<file path="src/rtl/keypad_pkg.sv">
`default_nettype none
// ============================================================================
// Module   : keypad_pkg
// Purpose  : Shared types, widths and helpers for the keypad_scan block.
// Contents : key_state_t  - debounce FSM state encoding
//            CODE_W       - width of a key code (row*COLS+col)
//            CNT_W        - frame-counter width for the default parameter set
//            cnt_width()  - frame-counter width for any parameter set
//            onehot_low() - active-low single-row drive pattern
// Revision : 1.0 - initial release
// ============================================================================
package keypad_pkg;

  typedef enum logic [1:0] {
    IDLE     = 2'd0,
    DEBOUNCE = 2'd1,
    PRESSED  = 2'd2,
    RELEASE  = 2'd3
  } key_state_t;

  localparam int CODE_W = 4;

  // Width needed to count up to and including the larger of the two frame
  // thresholds. Modules call this with their own parameters.
  function automatic int cnt_width(input int debounce_scans, input int repeat_scans);
    int max_scans;
    max_scans = (debounce_scans > repeat_scans) ? debounce_scans : repeat_scans;
    return $clog2(max_scans + 1);
  endfunction

  localparam int CNT_W = cnt_width(2, 8);

  // Row drive pattern: every bit high except bit idx.
  function automatic logic [15:0] onehot_low(input logic [3:0] idx);
    return ~(16'h0001 << idx);
  endfunction

endpackage
`default_nettype wire

</file>
<file path="src/rtl/keypad_debounce_fsm.sv">
`default_nettype none
// ============================================================================
// Module   : keypad_debounce_fsm
// Purpose  : Frame-level debounce of the scanned key code. Accepts a press
//            after DEBOUNCE_SCANS agreeing frames and a release after
//            DEBOUNCE_SCANS empty frames.
// Ports    : clk, rst (async, active-high), en (low idles the FSM)
//            frame_done - one-cycle strobe at the end of each scan frame
//            hit, code  - frame result (any key seen, highest-priority code)
//            key_code   - code of the last accepted press (held)
//            key_valid  - one-cycle pulse per accepted press
//            key_held   - high while the accepted key remains pressed
// Macro    : KEYPAD_REPEAT_EN - adds an auto-repeat key_valid every
//            REPEAT_SCANS hit frames while PRESSED.
// Revision : 1.0 - initial release
// ============================================================================
module keypad_debounce_fsm
  import keypad_pkg::*;
#(
  parameter int DEBOUNCE_SCANS = 2,
  parameter int REPEAT_SCANS   = 8
) (
  input  logic              clk,
  input  logic              rst,
  input  logic              en,
  input  logic              frame_done,
  input  logic              hit,
  input  logic [CODE_W-1:0] code,
  output logic [CODE_W-1:0] key_code,
  output logic              key_valid,
  output logic              key_held
);

  localparam int                 c_cnt_w    = cnt_width(DEBOUNCE_SCANS, REPEAT_SCANS);
  localparam logic [c_cnt_w-1:0] c_one      = c_cnt_w'(1);
  localparam logic [c_cnt_w-1:0] c_deb_last = c_cnt_w'(DEBOUNCE_SCANS);

  key_state_t          r_state;
  logic [c_cnt_w-1:0]  r_cnt;
  logic [CODE_W-1:0]   r_cand;
  logic [c_cnt_w-1:0]  w_cnt_inc;

  assign w_cnt_inc = r_cnt + c_one;

`ifdef KEYPAD_REPEAT_EN
  localparam logic [c_cnt_w-1:0] c_rep_last = c_cnt_w'(REPEAT_SCANS);
  logic [c_cnt_w-1:0] r_rep;
  logic [c_cnt_w-1:0] w_rep_inc;
  assign w_rep_inc = r_rep + c_one;
`endif

  always_ff @(posedge clk or posedge rst) begin
    if (rst) begin
      r_state   <= IDLE;
      r_cnt     <= '0;
      r_cand    <= '0;
      key_code  <= '0;
      key_valid <= 1'b0;
      key_held  <= 1'b0;
`ifdef KEYPAD_REPEAT_EN
      r_rep     <= '0;
`endif
    end else if (!en) begin
      // key_code is deliberately kept so the last key survives a disable.
      r_state   <= IDLE;
      r_cnt     <= '0;
      key_valid <= 1'b0;
      key_held  <= 1'b0;
`ifdef KEYPAD_REPEAT_EN
      r_rep     <= '0;
`endif
    end else begin
      key_valid <= 1'b0;
      if (frame_done) begin
        case (r_state)
          IDLE: begin
            if (hit) begin
              r_state <= DEBOUNCE;
              r_cand  <= code;
              r_cnt   <= c_one;
            end
          end
          DEBOUNCE: begin
            if (!hit) begin
              r_state <= IDLE;
              r_cnt   <= '0;
            end else if (code != r_cand) begin
              // A different key restarts the agreement count.
              r_cand <= code;
              r_cnt  <= c_one;
            end else if (w_cnt_inc == c_deb_last) begin
              r_state   <= PRESSED;
              r_cnt     <= '0;
              key_code  <= r_cand;
              key_valid <= 1'b1;
              key_held  <= 1'b1;
`ifdef KEYPAD_REPEAT_EN
              r_rep     <= '0;
`endif
            end else begin
              r_cnt <= w_cnt_inc;
            end
          end
          PRESSED: begin
            if (!hit) begin
              r_state <= RELEASE;
              r_cnt   <= c_one;
`ifdef KEYPAD_REPEAT_EN
              r_rep   <= '0;
`endif
            end else begin
`ifdef KEYPAD_REPEAT_EN
              if (w_rep_inc == c_rep_last) begin
                key_valid <= 1'b1;
                r_rep     <= '0;
              end else begin
                r_rep <= w_rep_inc;
              end
`else
              // Any key, even a different one, keeps the press alive.
              r_state <= PRESSED;
`endif
            end
          end
          RELEASE: begin
            if (hit) begin
              // Short dropout while held: treat as bounce, no new event.
              r_state <= PRESSED;
              r_cnt   <= '0;
`ifdef KEYPAD_REPEAT_EN
              r_rep   <= '0;
`endif
            end else if (w_cnt_inc == c_deb_last) begin
              r_state  <= IDLE;
              r_cnt    <= '0;
              key_held <= 1'b0;
            end else begin
              r_cnt <= w_cnt_inc;
            end
          end
          default: begin
            r_state <= IDLE;
          end
        endcase
      end
    end
  end

endmodule
`default_nettype wire

</file>
<file path="src/rtl/keypad_scan.sv">
`default_nettype none
// ============================================================================
// Module   : keypad_scan
// Purpose  : Row-scanned matrix keypad reader. Drives one row low at a time,
//            synchronizes and samples the active-low column returns, reduces
//            each full scan frame to (hit, code) and debounces over frames.
// Ports    : clk, rst (async, active-high)
//            en       - scan enable; low idles the block on the next edge
//            col_in   - column returns, active-low, asynchronous to clk
//            row_out  - row drive, active-low, at most one bit low
//            key_code - code of the accepted key, row*COLS+col
//            key_valid- one-cycle pulse per accepted press
//            key_held - high while the accepted key remains pressed
// Macro    : KEYPAD_REPEAT_EN - enables auto-repeat in the debounce FSM.
// Revision : 1.0 - initial release
// ============================================================================
module keypad_scan
  import keypad_pkg::*;
#(
  parameter int ROWS           = 4,
  parameter int COLS           = 4,
  parameter int SCAN_DIV       = 4,
  parameter int DEBOUNCE_SCANS = 2,
  parameter int REPEAT_SCANS   = 8
) (
  input  logic              clk,
  input  logic              rst,
  input  logic              en,
  input  logic [COLS-1:0]   col_in,
  output logic [ROWS-1:0]   row_out,
  output logic [CODE_W-1:0] key_code,
  output logic              key_valid,
  output logic              key_held
);

  localparam int                 c_div_w    = $clog2(SCAN_DIV);
  localparam logic [c_div_w-1:0] c_div_last = c_div_w'(SCAN_DIV - 1);
  localparam logic [3:0]         c_row_last = 4'(ROWS - 1);

  logic [COLS-1:0]    r_col_s1;
  logic [COLS-1:0]    r_col_s2;
  logic [c_div_w-1:0] r_div;
  logic [3:0]         r_row_idx;
  logic               r_acc_hit;
  logic [CODE_W-1:0]  r_acc_code;
  logic               r_frame_done;
  logic               r_frame_hit;
  logic [CODE_W-1:0]  r_frame_code;

  logic               w_tick;
  logic               w_last_row;
  logic [3:0]         w_row_next;
  logic               w_row_hit;
  logic [3:0]         w_col_sel;
  logic [CODE_W-1:0]  w_row_code;

  // Two-flop synchronizer; idles high (no key) out of reset.
  always_ff @(posedge clk or posedge rst) begin
    if (rst) begin
      r_col_s1 <= '1;
      r_col_s2 <= '1;
    end else begin
      r_col_s1 <= col_in;
      r_col_s2 <= r_col_s1;
    end
  end

  assign w_tick     = en && (r_div == c_div_last);
  assign w_last_row = (r_row_idx == c_row_last);
  assign w_row_next = w_tick ? (w_last_row ? 4'd0 : r_row_idx + 4'd1) : r_row_idx;

  // Lowest pressed column of the row currently being driven. Rows are
  // visited in ascending order, so the first hit in a frame also has the
  // lowest row.
  always_comb begin
    w_row_hit = 1'b0;
    w_col_sel = 4'd0;
    for (int c = COLS - 1; c >= 0; c--) begin
      if (!r_col_s2[c]) begin
        w_row_hit = 1'b1;
        w_col_sel = 4'(c);
      end
    end
    w_row_code = CODE_W'(int'(r_row_idx) * COLS + int'(w_col_sel));
  end

  // Divider, row stepping and per-frame accumulation. row_out is computed
  // from the next row index so the drive and the index always agree.
  always_ff @(posedge clk or posedge rst) begin
    if (rst) begin
      r_div        <= '0;
      r_row_idx    <= '0;
      row_out      <= '1;
      r_acc_hit    <= 1'b0;
      r_acc_code   <= '0;
      r_frame_done <= 1'b0;
      r_frame_hit  <= 1'b0;
      r_frame_code <= '0;
    end else if (!en) begin
      r_div        <= '0;
      r_row_idx    <= '0;
      row_out      <= '1;
      r_acc_hit    <= 1'b0;
      r_acc_code   <= '0;
      r_frame_done <= 1'b0;
      r_frame_hit  <= 1'b0;
    end else begin
      r_frame_done <= 1'b0;
      r_div        <= (r_div == c_div_last) ? '0 : r_div + 1'b1;
      r_row_idx    <= w_row_next;
      row_out      <= ROWS'(onehot_low(w_row_next));
      if (w_tick) begin
        if (w_last_row) begin
          r_frame_done <= 1'b1;
          r_frame_hit  <= r_acc_hit | w_row_hit;
          r_frame_code <= r_acc_hit ? r_acc_code : w_row_code;
          r_acc_hit    <= 1'b0;
          r_acc_code   <= '0;
        end else if (!r_acc_hit && w_row_hit) begin
          r_acc_hit  <= 1'b1;
          r_acc_code <= w_row_code;
        end
      end
    end
  end

  keypad_debounce_fsm #(
    .DEBOUNCE_SCANS (DEBOUNCE_SCANS),
    .REPEAT_SCANS   (REPEAT_SCANS)
  ) u_fsm (
    .clk        (clk),
    .rst        (rst),
    .en         (en),
    .frame_done (r_frame_done),
    .hit        (r_frame_hit),
    .code       (r_frame_code),
    .key_code   (key_code),
    .key_valid  (key_valid),
    .key_held   (key_held)
  );

endmodule
`default_nettype wire
</file>
<file path="config.mk">
export PLATFORM = asap7
export DESIGN_NAME = keypad_scan
export DESIGN_NICKNAME = d
export VERILOG_FILES = /design/src/rtl/keypad_pkg.sv /design/src/rtl/keypad_debounce_fsm.sv /design/src/rtl/keypad_scan.sv
export SDC_FILE = /design/constraint.sdc
export NUM_CORES = 1
export LEC_CHECK = 0
export ABC_AREA = 1
export CAP_MARGIN = 30
export CORE_MARGIN = 1
export CORE_UTILIZATION = 40
export CORNER = TC
export DETAILED_ROUTE_END_ITERATION = 8
export DONT_BUFFER_PORTS = 1
export PLACE_DENSITY = 0.68
export RECOVER_POWER = 25
export SLEW_MARGIN = 20
export SYNTH_ARGS = -nofsm -noshare
export SYNTH_HDL_FRONTEND = slang
export SYNTH_SLANG_ARGS = --single-unit
</file>
<file path="constraint.sdc">
# times in ps, capacitances in fF
create_clock -name clk -period 474 [get_ports clk]
set_input_delay 94.8 -clock clk [delete_from_list [all_inputs] [get_ports clk]]
set_output_delay 94.8 -clock clk [all_outputs]
set_load 10 [all_outputs]
</file>
==> impl_results.md, run 1 <==
* Worst hold path depth at 0
* Row count at 35
* Gr ovfl total at 0
* Failing checks: max-slew violations
* Startpoint Class: register
* Seq pwr share at 45.9%
* # setup viols final at 0
* N_diodes at 0
* Final Hold Vio Count at 0
* Slew @ Worst Pin at approximately 400 ps
* Start of the worst register-to-register path: u_fsm.r_state[1]
* Minimum clock period at between 200 and 300 ps
* Reg-to-Reg End: u_fsm.r_state[0]
* Critical Path Sink Type: register
* Sw frac at between 40% and 50%
* Port buffer count at 0
* Die area at 138 sq um
* Pin count of the biggest net entering global routing at between 40 and 50
* Sequential-to-total area share from yosys stat at between 40% and 50%
* Simple-gate share of the synthesized area at 27.9%
* Flop2flop setup slack at slightly below 200 ps
* Async SR Flop Fraction at between 90% and 100%
* Slew headroom at -24.7%
* Clock transition at the registers of the reported paths at between 40 and 50 ps
* I/O pin cnt at 17
* Post-synthesis adder-cell area fraction at 0%
* Worst hold path type: in -> reg
* Mapped Avg Cell Area at around 0.14 sq um
* Main combinational cell family by area after synthesis: simple AND/OR/NAND/NOR gates
* Post-DRT Antenna Nets at 0
* Hold endpoint: r_col_s1[2]
* Max cap viols at 0
* Pre-CTS setup slack at approximately 200 ps
* Dominant synthesized flop cell: DFFASRHQNx1
* Hold-fix buffers, CTS at 0
* # resized after CTS at 0
* CTS tree: built
* Iter 0 DRT Violations at 67
* Xor/xnor share of the synthesized area at around 5.0%
* Hold Startpoint: col_in[2]
* Via/cell ratio at roughly 5.6
* Wirelength per Cell at approximately 1.3 microns
* Cells on worst reg2reg path at 8
* DR pass1 iterations at 4
* DRT Wirelength at a little over 500 microns
* Setup TNS at 0 ps
* Synth-to-layout area growth at 10.1%
* Worst skew pair latency at 56 ps
* Worst Setup Path Type: reg -> reg
* Nets at about 330
* Most frequent cells in the layout: 45 x DFFASRHQNx1, 45 x TIEHIx1, 44 x INVx1, 39 x NAND2x1, 31 x NOR2x1
* Sink Count at 45
* Netlist cell types at 32
* Die height at ~12 microns
* P_sw at 0.0968 mW
* Core area at roughly 90 sq um
* Total Power at roughly 0.23 mW
* Post-synthesis compound-gate area fraction at ~14%
* Ys Warns at 1
* FMAX at ~3.6 GHz
* Vias at about 2200
* Final worst setup slack at between 150 and 200 ps
* Status: finished, violations left
* Number of buffers created by CTS at 5
* Clock power frac at between 20% and 30%
* Max FO, Critical Path at 7
* Register bit total from synthesis at 45
* GRT Total Usage at a little under 5%
* Setup Buffers After CTS at 0
* Clock Tree Buf Depth at 2
* Req. time, crit path at 513 ps
* Placed Cells incl. Taps at between 300 and 400
* First-pass GRT wire length at approximately 890 microns
* Pwr Density at 5450 mW/mm^2
* HPWL after DPL at a little under 400 microns
* Final Non-Filler Cells at around 390
* RSZ-0062 raised after global routing: no
* Initial core utilization at 41.5%
* Share of post-route cells with drive strength above 1 at between 10% and 20%
* DRC Markers at 0
* Internal power at between 0.1 and 0.15 mW
* Cells after Synth at approximately 280
* GP Congestion at around 0.54
* Vias in the first global route at approximately 2000
* Static leakage at 27.8 nW
* H-tree Lvls at 2
* Logic gate share of total power at a little under a third
* Worst vdd ir at 1.88 mV
* Fin Clk Skew at ~5.8 ps
* Fin. max-slew vios at 46
* Tcrit/Tclk final at 58.7%
* Mapped Area at approximately 38 sq um
* Die W at 11.8 microns
* Min Hold Slack at roughly 12 ps
* CP arrival at about 320 ps
* Clk root buf: BUFx2
==> cells by family (layout without fill, tap and decap cells) <==
logic type / after synthesis / count (layout)
xor gates and xnor gates: 12 / 12
buffers and inverters: 56 / 58
AOI/OAI and AO/OA: 49 / 49
and+or+nand+nor: 112 / 112
DFF: 45 / 45
other: 1 / 45
==> cells in the mapped netlist, types with 2 or more instances <==
master       count  area share [%]
AO21x1          14             3.2
OAI21x1         12             3.7
XNOR2x2          4             1.7
DFFASRHQNx1     45              45
NAND2x2          3             1.1
AND2x4           2            0.77
NOR2x2           4             1.5
AO31x2           2             1.2
AOI21x1          7             2.1
OA21x2          11             2.9
OR4x1            7             1.9
INVx2            5            0.77
NOR2x1          31             7.1
BUFx6f           3             1.1
INVx1           44             5.0
AND2x2           8             1.8
NAND2x1         39             9.0
XOR2x2           8             3.4
AND3x1          10             2.3
OR3x1            4            0.92
==> metal layers <==
metal	routed length [microns]	track usage [%]
M7	0	0
M6	0	0
M5	15	1.57
M4	31	1.61
M3	261	10.2
M2	206	10.6
==> power groups by stage <==
stage               logic (mW)  registers [mW]  clock network [mW]
finish                  0.0706           0.105              0.0531
global placement        0.0710           0.108                   0
global route            0.0749           0.106              0.0574
CTS                     0.0710           0.105              0.0548
floorplan               0.0783           0.101                   0
detailed placement      0.0709           0.108                   0
==> worst max-delay path: stages, from the launching register on <==
cell and delay, ps:
DFFASRHQNx1 101, INVx2 25, NOR2x1 28, NAND2x1 20
INVx1 15, OAI21x1 19, OAI21x1 22, NAND2x1 15
NAND2x1 15
==> metrics by stage <==
stage	util, %	area [sq um]
after floorplan	-	40.0
after global placement	45.0	41.4
after detailed placement	45.0	41.4
after CTS	45.7	42.0
after global routing	45.7	42.0
final	45.7	42.0
==> sequential cells by signal, summed over array words and instances (netlist names), 2 cells and up <==
name and cells:
r_acc_code 4, r_col_s1 4, r_col_s2 4, r_frame_code 4, r_row_idx 4, row_out 4
u_fsm.key_code 4, u_fsm.r_cand 4, u_fsm.r_cnt 4, r_div 2, u_fsm.r_state 2
==> final cells by class <==
cell class | instances | area [sq um]
clock inverter | 2 | 0.175
clock buffer | 6 | 0.437
tie | 45 | 1.97
multi-input combinational | 173 | 18.0
tap | 70 | 2.04
fill | 457 | 49.9
inverter | 50 | 2.30
sequential | 45 | 17.1
==> worst max path at each step <==
stage                     cells past startpoint               end        startpoint
final                                         8  u_fsm.r_state[0]  u_fsm.r_state[1]
after global routing                          8  u_fsm.r_state[0]  u_fsm.r_state[1]
after CTS                                     1          key_held    u_fsm.key_held
after detailed placement                      6    u_fsm.r_cnt[2]       r_frame_hit
after global placement                        6    u_fsm.r_cnt[2]  u_fsm.r_state[0]
after floorplan                               1       r_col_s1[0]               rst
Power figures use the tool's default switching activity.
==> run 2: changes to the inputs <==
==> constraint.sdc (replaced) <==
# times in ps, capacitances in fF
create_clock -name clk -period 270 [get_ports clk]
set_input_delay 54 -clock clk [delete_from_list [all_inputs] [get_ports clk]]
set_output_delay 54 -clock clk [all_outputs]
set_load 10 [all_outputs]
==> run 2 against run 1 <==
Compared with the run above:
- the run now ends clean
- hold slack lost 8.2 ps
- sequential power grew 70%
- via count grew 8.1%
- first-iteration DRC count shrank 34%
- cell count grew 8.7%
- clock power grew 88%
- clock skew grew 0.65 ps
- clock-buffer cell count shrank 1
- critical path type unchanged
- critical endpoint is now u_fsm.r_state[1]
- largest cell class unchanged
==> impl_results.md, run 2 (synthesis results as in run 1) <==
* Status: completed
* Tcrit/Tclk final at 96.3% (+38 points)
* Post-DRT Antenna Nets at 0 (unchanged)
* # setup viols final at 0 (unchanged)
* Iter 0 DRT Violations at 44 (-34%)
* M4 usage at 1.78% (+0.18 points)
* DR pass1 iterations at 3 (-1)
* Sink Count at 45 (unchanged)
* DP Area at 42.7 sq um (+3.2%)
* CP arrival at 300 ps (-17 ps)
* M2 usage at 11.2% (+0.60 points)
* Initial core utilization at 41.5% (unchanged)
* Final Hold Vio Count at 0 (unchanged)
* Die area at 138 sq um (unchanged)
* Req. time, crit path at 311 ps (-202 ps)
* Nets at 361 (+10%)
* Gr ovfl total at 0 (unchanged)
* Pin count of the biggest net entering global routing at 28 (-39%)
* # fillers at 472 (+3.3%)
* RSZ-0062 raised after global routing: no
* Synth-to-layout area growth at 18.4%
* Max FO, Critical Path at 7 (unchanged)
* Start of the worst register-to-register path: u_fsm.r_state[0]
* Port buffer count at 0 (unchanged)
* Pwr Density at 9480 mW/mm^2 (+74%)
* Global routing usage on M3 at 11.5% (+1.3 points)
* Number of buffers created by CTS at 5 (unchanged)
* FMAX at 3.85 GHz (+7.1%)
* Cells on worst reg2reg path at 7 (-1)
* Core area at 91.9 sq um (unchanged)
* HPWL after DPL at 424 microns (+6.6%)
* GP Congestion at 0.558 (+3.4%)
* Setup TNS at 0 ps (unchanged)
* Worst hold path type: in -> reg
* Minimum clock period at 260 ps (-18.3 ps)
* Worst hold path depth at 2 (+2)
* Worst vdd ir at 5.47 mV (+190%)
* Clock Tree Buf Depth at 2 (unchanged)
* CTS tree: built
* Wirelength per Cell at 1.31 microns (-0.48%)
* Critical Path Sink Type: register
* Max cap viols at 0 (unchanged)
* Row count at 35 (unchanged)
* Top Usage Layer GRT: M3
* Slew headroom at 17.3% (+42 points)
* Via/cell ratio at 5.59 (-0.50%)
* Clock transition at the registers of the reported paths at 48 ps (+4 ps)
* Startpoint Class: register
* Slew @ Worst Pin at 265 ps (-135 ps)
* Most frequent cells in the layout: 45 x DFFASRHQNx1, 45 x TIEHIx1, 44 x INVx1, 39 x NAND2x1, 31 x NOR2x1
* Die height at 11.8 microns (unchanged)
* Fin Clk Skew at 6.40 ps (+0.647 ps)
* Static leakage at 32.5 nW (+17%)
* Worst Setup Path Type: reg -> reg
* I/O pin cnt at 17 (unchanged)
* Hold endpoint: r_frame_hit
* Fin. max-slew vios at 0 (-100%)
* Die W at 11.8 microns (unchanged)
* First-pass GRT wire length at 961 microns (+8.2%)
* Hold Startpoint: en
* Design Area, Final at 45.1 sq um (+7.5%)
* DRC Markers at 0 (unchanged)
* Share of post-route cells with drive strength above 1 at 25.9% (+7.8 points)
* N_diodes at 0 (unchanged)
* # resized after CTS at 0 (unchanged)
* Reg-to-Reg End: u_fsm.r_state[1]
* Clk root buf: BUFx2
* H-tree Lvls at 2 (unchanged)
* Vias at 2376 (+8.1%)
* GRT Total Usage at 5.30% (+0.39 points)
* Worst skew pair latency at 59 ps (+3 ps)
* Flop2flop setup slack at 10 ps (-186 ps)
* Vias in the first global route at 2213 (+9.6%)
* DRT Wirelength at 556 microns (+8.2%)
[run 2: how the worst max path moves through the flow]
stage                      from          endpoint  slack (ps)
3_5_place_dp    r_frame_code[3]   u_fsm.r_cand[3]          13
5_1_grt         r_frame_code[2]   u_fsm.r_cand[2]       0.007
6_report       u_fsm.r_state[0]  u_fsm.r_state[1]          10
3_3_place_gp    r_frame_code[2]   u_fsm.r_cand[2]          17
4_1_cts         r_frame_code[3]   u_fsm.r_cand[3]           6
2_1_floorplan   u_fsm.r_cand[2]   u_fsm.r_cand[3]          23
[run 2: where the power goes]
part | total [mW] | leakage (nW) | internal (mW) | switching, mW
clock | 0.100 | 0.722 | 0.0267 | 0.0733
combinational | 0.149 | 24.0 | 0.0579 | 0.0912
sequential | 0.179 | 7.73 | 0.161 | 0.0172
total | 0.428 | 32.5 | 0.246 | 0.182
[run 2: cell type report]
class                      count  area [sq um]  share of cell area, %
sequential                    45          17.1                   37.8
tie                           45          1.97                   4.36
tap                           70          2.04                   4.52
clock inverter                 3         0.525                   1.16
inverter                      50          2.30                   5.10
multi-input combinational    173          18.0                   39.9
timing repair buffer          34          2.89                   6.40
clock buffer                   5         0.365                  0.807
[run 2: critical path, stage by stage (launching register included)]
cell and delay (ps):
DFFASRHQNx1 100, NOR2x1 37, NAND2x1 20, INVx1 15, OAI21x1 19, OAI21x1 22
NAND2x1 14, NAND2x1 15
[run 2: what timing repair did]
| action | in CTS | in global routing |
|---|---|---|
| setup endpoints to repair | 0 | 4 |
| hold endpoints to repair | 15 | 4 |
| setup buffers | 0 | 6 |
| hold buffers | 10 | 4 |
[run 2: routing by layer]
| layer | routed length, microns | share of wire, % |
|---|---|---|
| M2 | 212 | 38 |
| M3 | 302 | 54 |
| M4 | 33 | 5.9 |
| M5 | 8 | 1.4 |
| M6 | 0 | 0 |
| M7 | 0 | 0 |
[run 2: metrics by stage]
| step | hold WS (ps) | util, % | instances | setup WS [ps] | power (mW) |
|---|---|---|---|---|---|
| floorplan | 43.6 | - | 319 | 23.1 | 0.315 |
| global placement | 43.7 | 46.5 | 397 | 16.9 | 0.326 |
| detailed placement | 43.7 | 46.5 | 397 | 12.7 | 0.327 |
| CTS | 0.479 | 48.3 | 415 | 5.92 | 0.428 |
| global route | 1.84 | 49.1 | 425 | 0.00702 | 0.445 |
| finish | 4.15 | 49.1 | 425 | 10.1 | 0.428 |
==> run 3: changes to the inputs <==
--- a/config.mk
+++ b/config.mk
@@ -13,7 +13,6 @@
 export DETAILED_ROUTE_END_ITERATION = 8
 export DONT_BUFFER_PORTS = 1
 export PLACE_DENSITY = 0.68
-export RECOVER_POWER = 25
 export SLEW_MARGIN = 20
 export SYNTH_ARGS = -nofsm -noshare
 export SYNTH_HDL_FRONTEND = slang
==> run 3 against run 2 <==
Compared with the run above:
- worst setup slack did not move
- core utilization is essentially flat
- global-route usage unchanged
- largest cell class unchanged
- largest power group unchanged
- highest routed layer unchanged
==> impl_results.md, run 3 (synthesis results as in run 1) <==
* Status: completed
* Minimum clock period at 260 ps (unchanged)
* M2 wire length at 212 microns (unchanged)
* Static leakage at 32.5 nW (about the same)
* Row count at 35 (unchanged)
* Clk root buf: BUFx2
* FMAX at 3.85 GHz (unchanged)
* Most frequent cells in the layout: 45 x DFFASRHQNx1, 45 x TIEHIx1, 43 x INVx1, 39 x NAND2x1, 31 x NOR2x1
* Register area at 17.1 sq um (unchanged)
* Die height at 11.8 microns (unchanged)
* Die W at 11.8 microns (unchanged)
* I/O pin cnt at 17 (unchanged)
* Synth-to-layout area growth at 18.5% (about the same)
* Fin Clk Skew at 6.40 ps (unchanged)
* Req. time, crit path at 311 ps (about the same)
* Vias at 2376 (unchanged)
* Worst vdd ir at 5.47 mV (about the same)
* Worst skew pair latency at 59 ps (about the same)
* GP Congestion at 0.558 (unchanged)
* Max cap viols at 0 (unchanged)
* CP arrival at 300 ps (about the same)
* Wirelength per Cell at 1.31 microns (unchanged)
* Core area at 91.9 sq um (unchanged)
* Gr ovfl total at 0 (unchanged)
* N_diodes at 0 (unchanged)
* Area of the multi-input gates at 18.0 sq um (unchanged)
* Post-DRT Antenna Nets at 0 (unchanged)
* M4 WL post-DR at 33 microns (unchanged)
* Total Power at 0.428 mW (about the same)
* Initial core utilization at 41.5% (unchanged)
* CP max stage cell: DFFASRHQNx1
* WP buf/inv at 1 (unchanged)
* Vias in the first global route at 2213 (unchanged)
* RSZ-0062 raised after global routing: no
* Startpoint Class: register
* Slew headroom at 57.7% (+40 points)
* # fillers at 471 (-0.21%)
* H-tree Lvls at 2 (unchanged)
* Crit-path leading delay family: flip-flops
* Clock Tree Buf Depth at 2 (unchanged)
* Crit path top cell by count: NAND2x1
* HPWL after DPL at 424 microns (unchanged)
* # setup viols final at 0 (unchanged)
* DRC Markers at 0 (unchanged)
* Port buffer count at 0 (unchanged)
* Final Hold Vio Count at 0 (unchanged)
* CP Cell Sequence: NOR2x1, NAND2x1, INVx1, OAI21x1, OAI21x1, NAND2x1, NAND2x1
* CTS tree: built
* Iter 0 DRT Violations at 44 (unchanged)
* M3 Wirelength at 302 microns (unchanged)
* Setup TNS at 0 ps (unchanged)
* Number of buffers created by CTS at 5 (unchanged)
* Pwr Density at 9470 mW/mm^2 (about the same)
* Critical Path Max Stage Delay at 100 ps (about the same)
* GRT Total Usage at 5.30% (unchanged)
* Via/cell ratio at 5.59 (unchanged)
* Worst hold path type: in -> reg
* Sink Count at 45 (unchanged)
* Critical Path Sink Type: register
* Tcrit/Tclk final at 96.3% (unchanged)
* First-pass GRT wire length at 961 microns (unchanged)
* Final core utilization at 49.2% (about the same)
* Fin. max-slew vios at 0 (unchanged)
* Pin count of the biggest net entering global routing at 28 (unchanged)
* Worst Setup Path Type: reg -> reg
* Slew @ Worst Pin at 135 ps (-129 ps)
* DRT Wirelength at 556 microns (unchanged)
* Share of post-route cells with drive strength above 1 at 26.2% (+0.28 points)
* Placed Cells incl. Taps at 397 (unchanged)
* Nets at 361 (unchanged)
* Uppermost routed layer: M5
* # resized after CTS at 0 (unchanged)
* Max FO, Critical Path at 7 (unchanged)
* DR pass1 iterations at 3 (unchanged)
* Final Non-Filler Cells at 425 (unchanged)
* Clock transition at the registers of the reported paths at 48 ps (about the same)
* Die area at 138 sq um (unchanged)
[run 3: cell count changes in the layout (fill, tap and decap cells not counted)]
| cell | before | now |
|---|---|---|
| INVx1 | 44 | 43 |
| INVx2 | 5 | 6 |
[run 3: report_power, final]
group / leakage (nW) / switching [mW] / internal (mW) / total (mW)
Combinational: 24.0 / 0.0913 / 0.0578 / 0.149
Sequential: 7.73 / 0.0172 / 0.161 / 0.179
Clock: 0.722 / 0.0733 / 0.0267 / 0.100
[run 3: per-layer routing]
metal  up-vias  GRT usage (%)
M1         967              -
M2        1322           11.2
M3          76           11.5
M4          11           1.78
M5           0           1.21
M6           0              0
M7           -              0
[run 3: worst register-to-register path: cells and delay by family, from the launching register on]
kind / cells / stage delay, ps
compound gates: 2 / 41
simple gates: 4 / 85
flops: 1 / 100
buf+inv: 1 / 16
[run 3: repair_timing]
action                                  in CTS  in global routing
setup buffers                                0                  6
endpoints found under the setup margin       0                  4
hold buffers                                10                  4
endpoints found under the hold margin       15                  4
[run 3: path summary, 6_finish.rpt]
check | start | to | slack [ps] | cells past startpoint
min reg2reg | r_col_s1[2] | r_col_s2[2] | 44 | 1
max in group asynchronous | rst | u_fsm.key_code[3] | 169 | 3
max | u_fsm.r_state[0] | u_fsm.r_state[1] | 10 | 7
min in group asynchronous | rst | r_frame_hit | 17 | 2
max reg2reg | u_fsm.r_state[0] | u_fsm.r_state[1] | 10 | 7
min | en | r_frame_hit | 4 | 2
[run 3: final cells by class]
type                            count  share of cell area, %
Clock buffer                        5                  0.807
Clock inverter                      3                   1.16
Inverter                           50                   5.13
Multi-Input combinational cell    173                   39.8
Sequential cell                    45                   37.8
Tap cell                           70                   4.52
Tie cell                           45                   4.36
Timing Repair Buffer               34                   6.39
[run 3: per-stage QoR]
step / area (sq um) / hold slack [ps] / worst slack (ps)
2_1_floorplan: 40.0 / 43.6 / 23.1
3_3_place_gp: 42.7 / 43.7 / 16.9
3_5_place_dp: 42.7 / 43.7 / 12.7
4_1_cts: 44.3 / 0.479 / 5.92
5_1_grt: 45.2 / 1.84 / 0.00702
6_report: 45.2 / 4.15 / 10.1
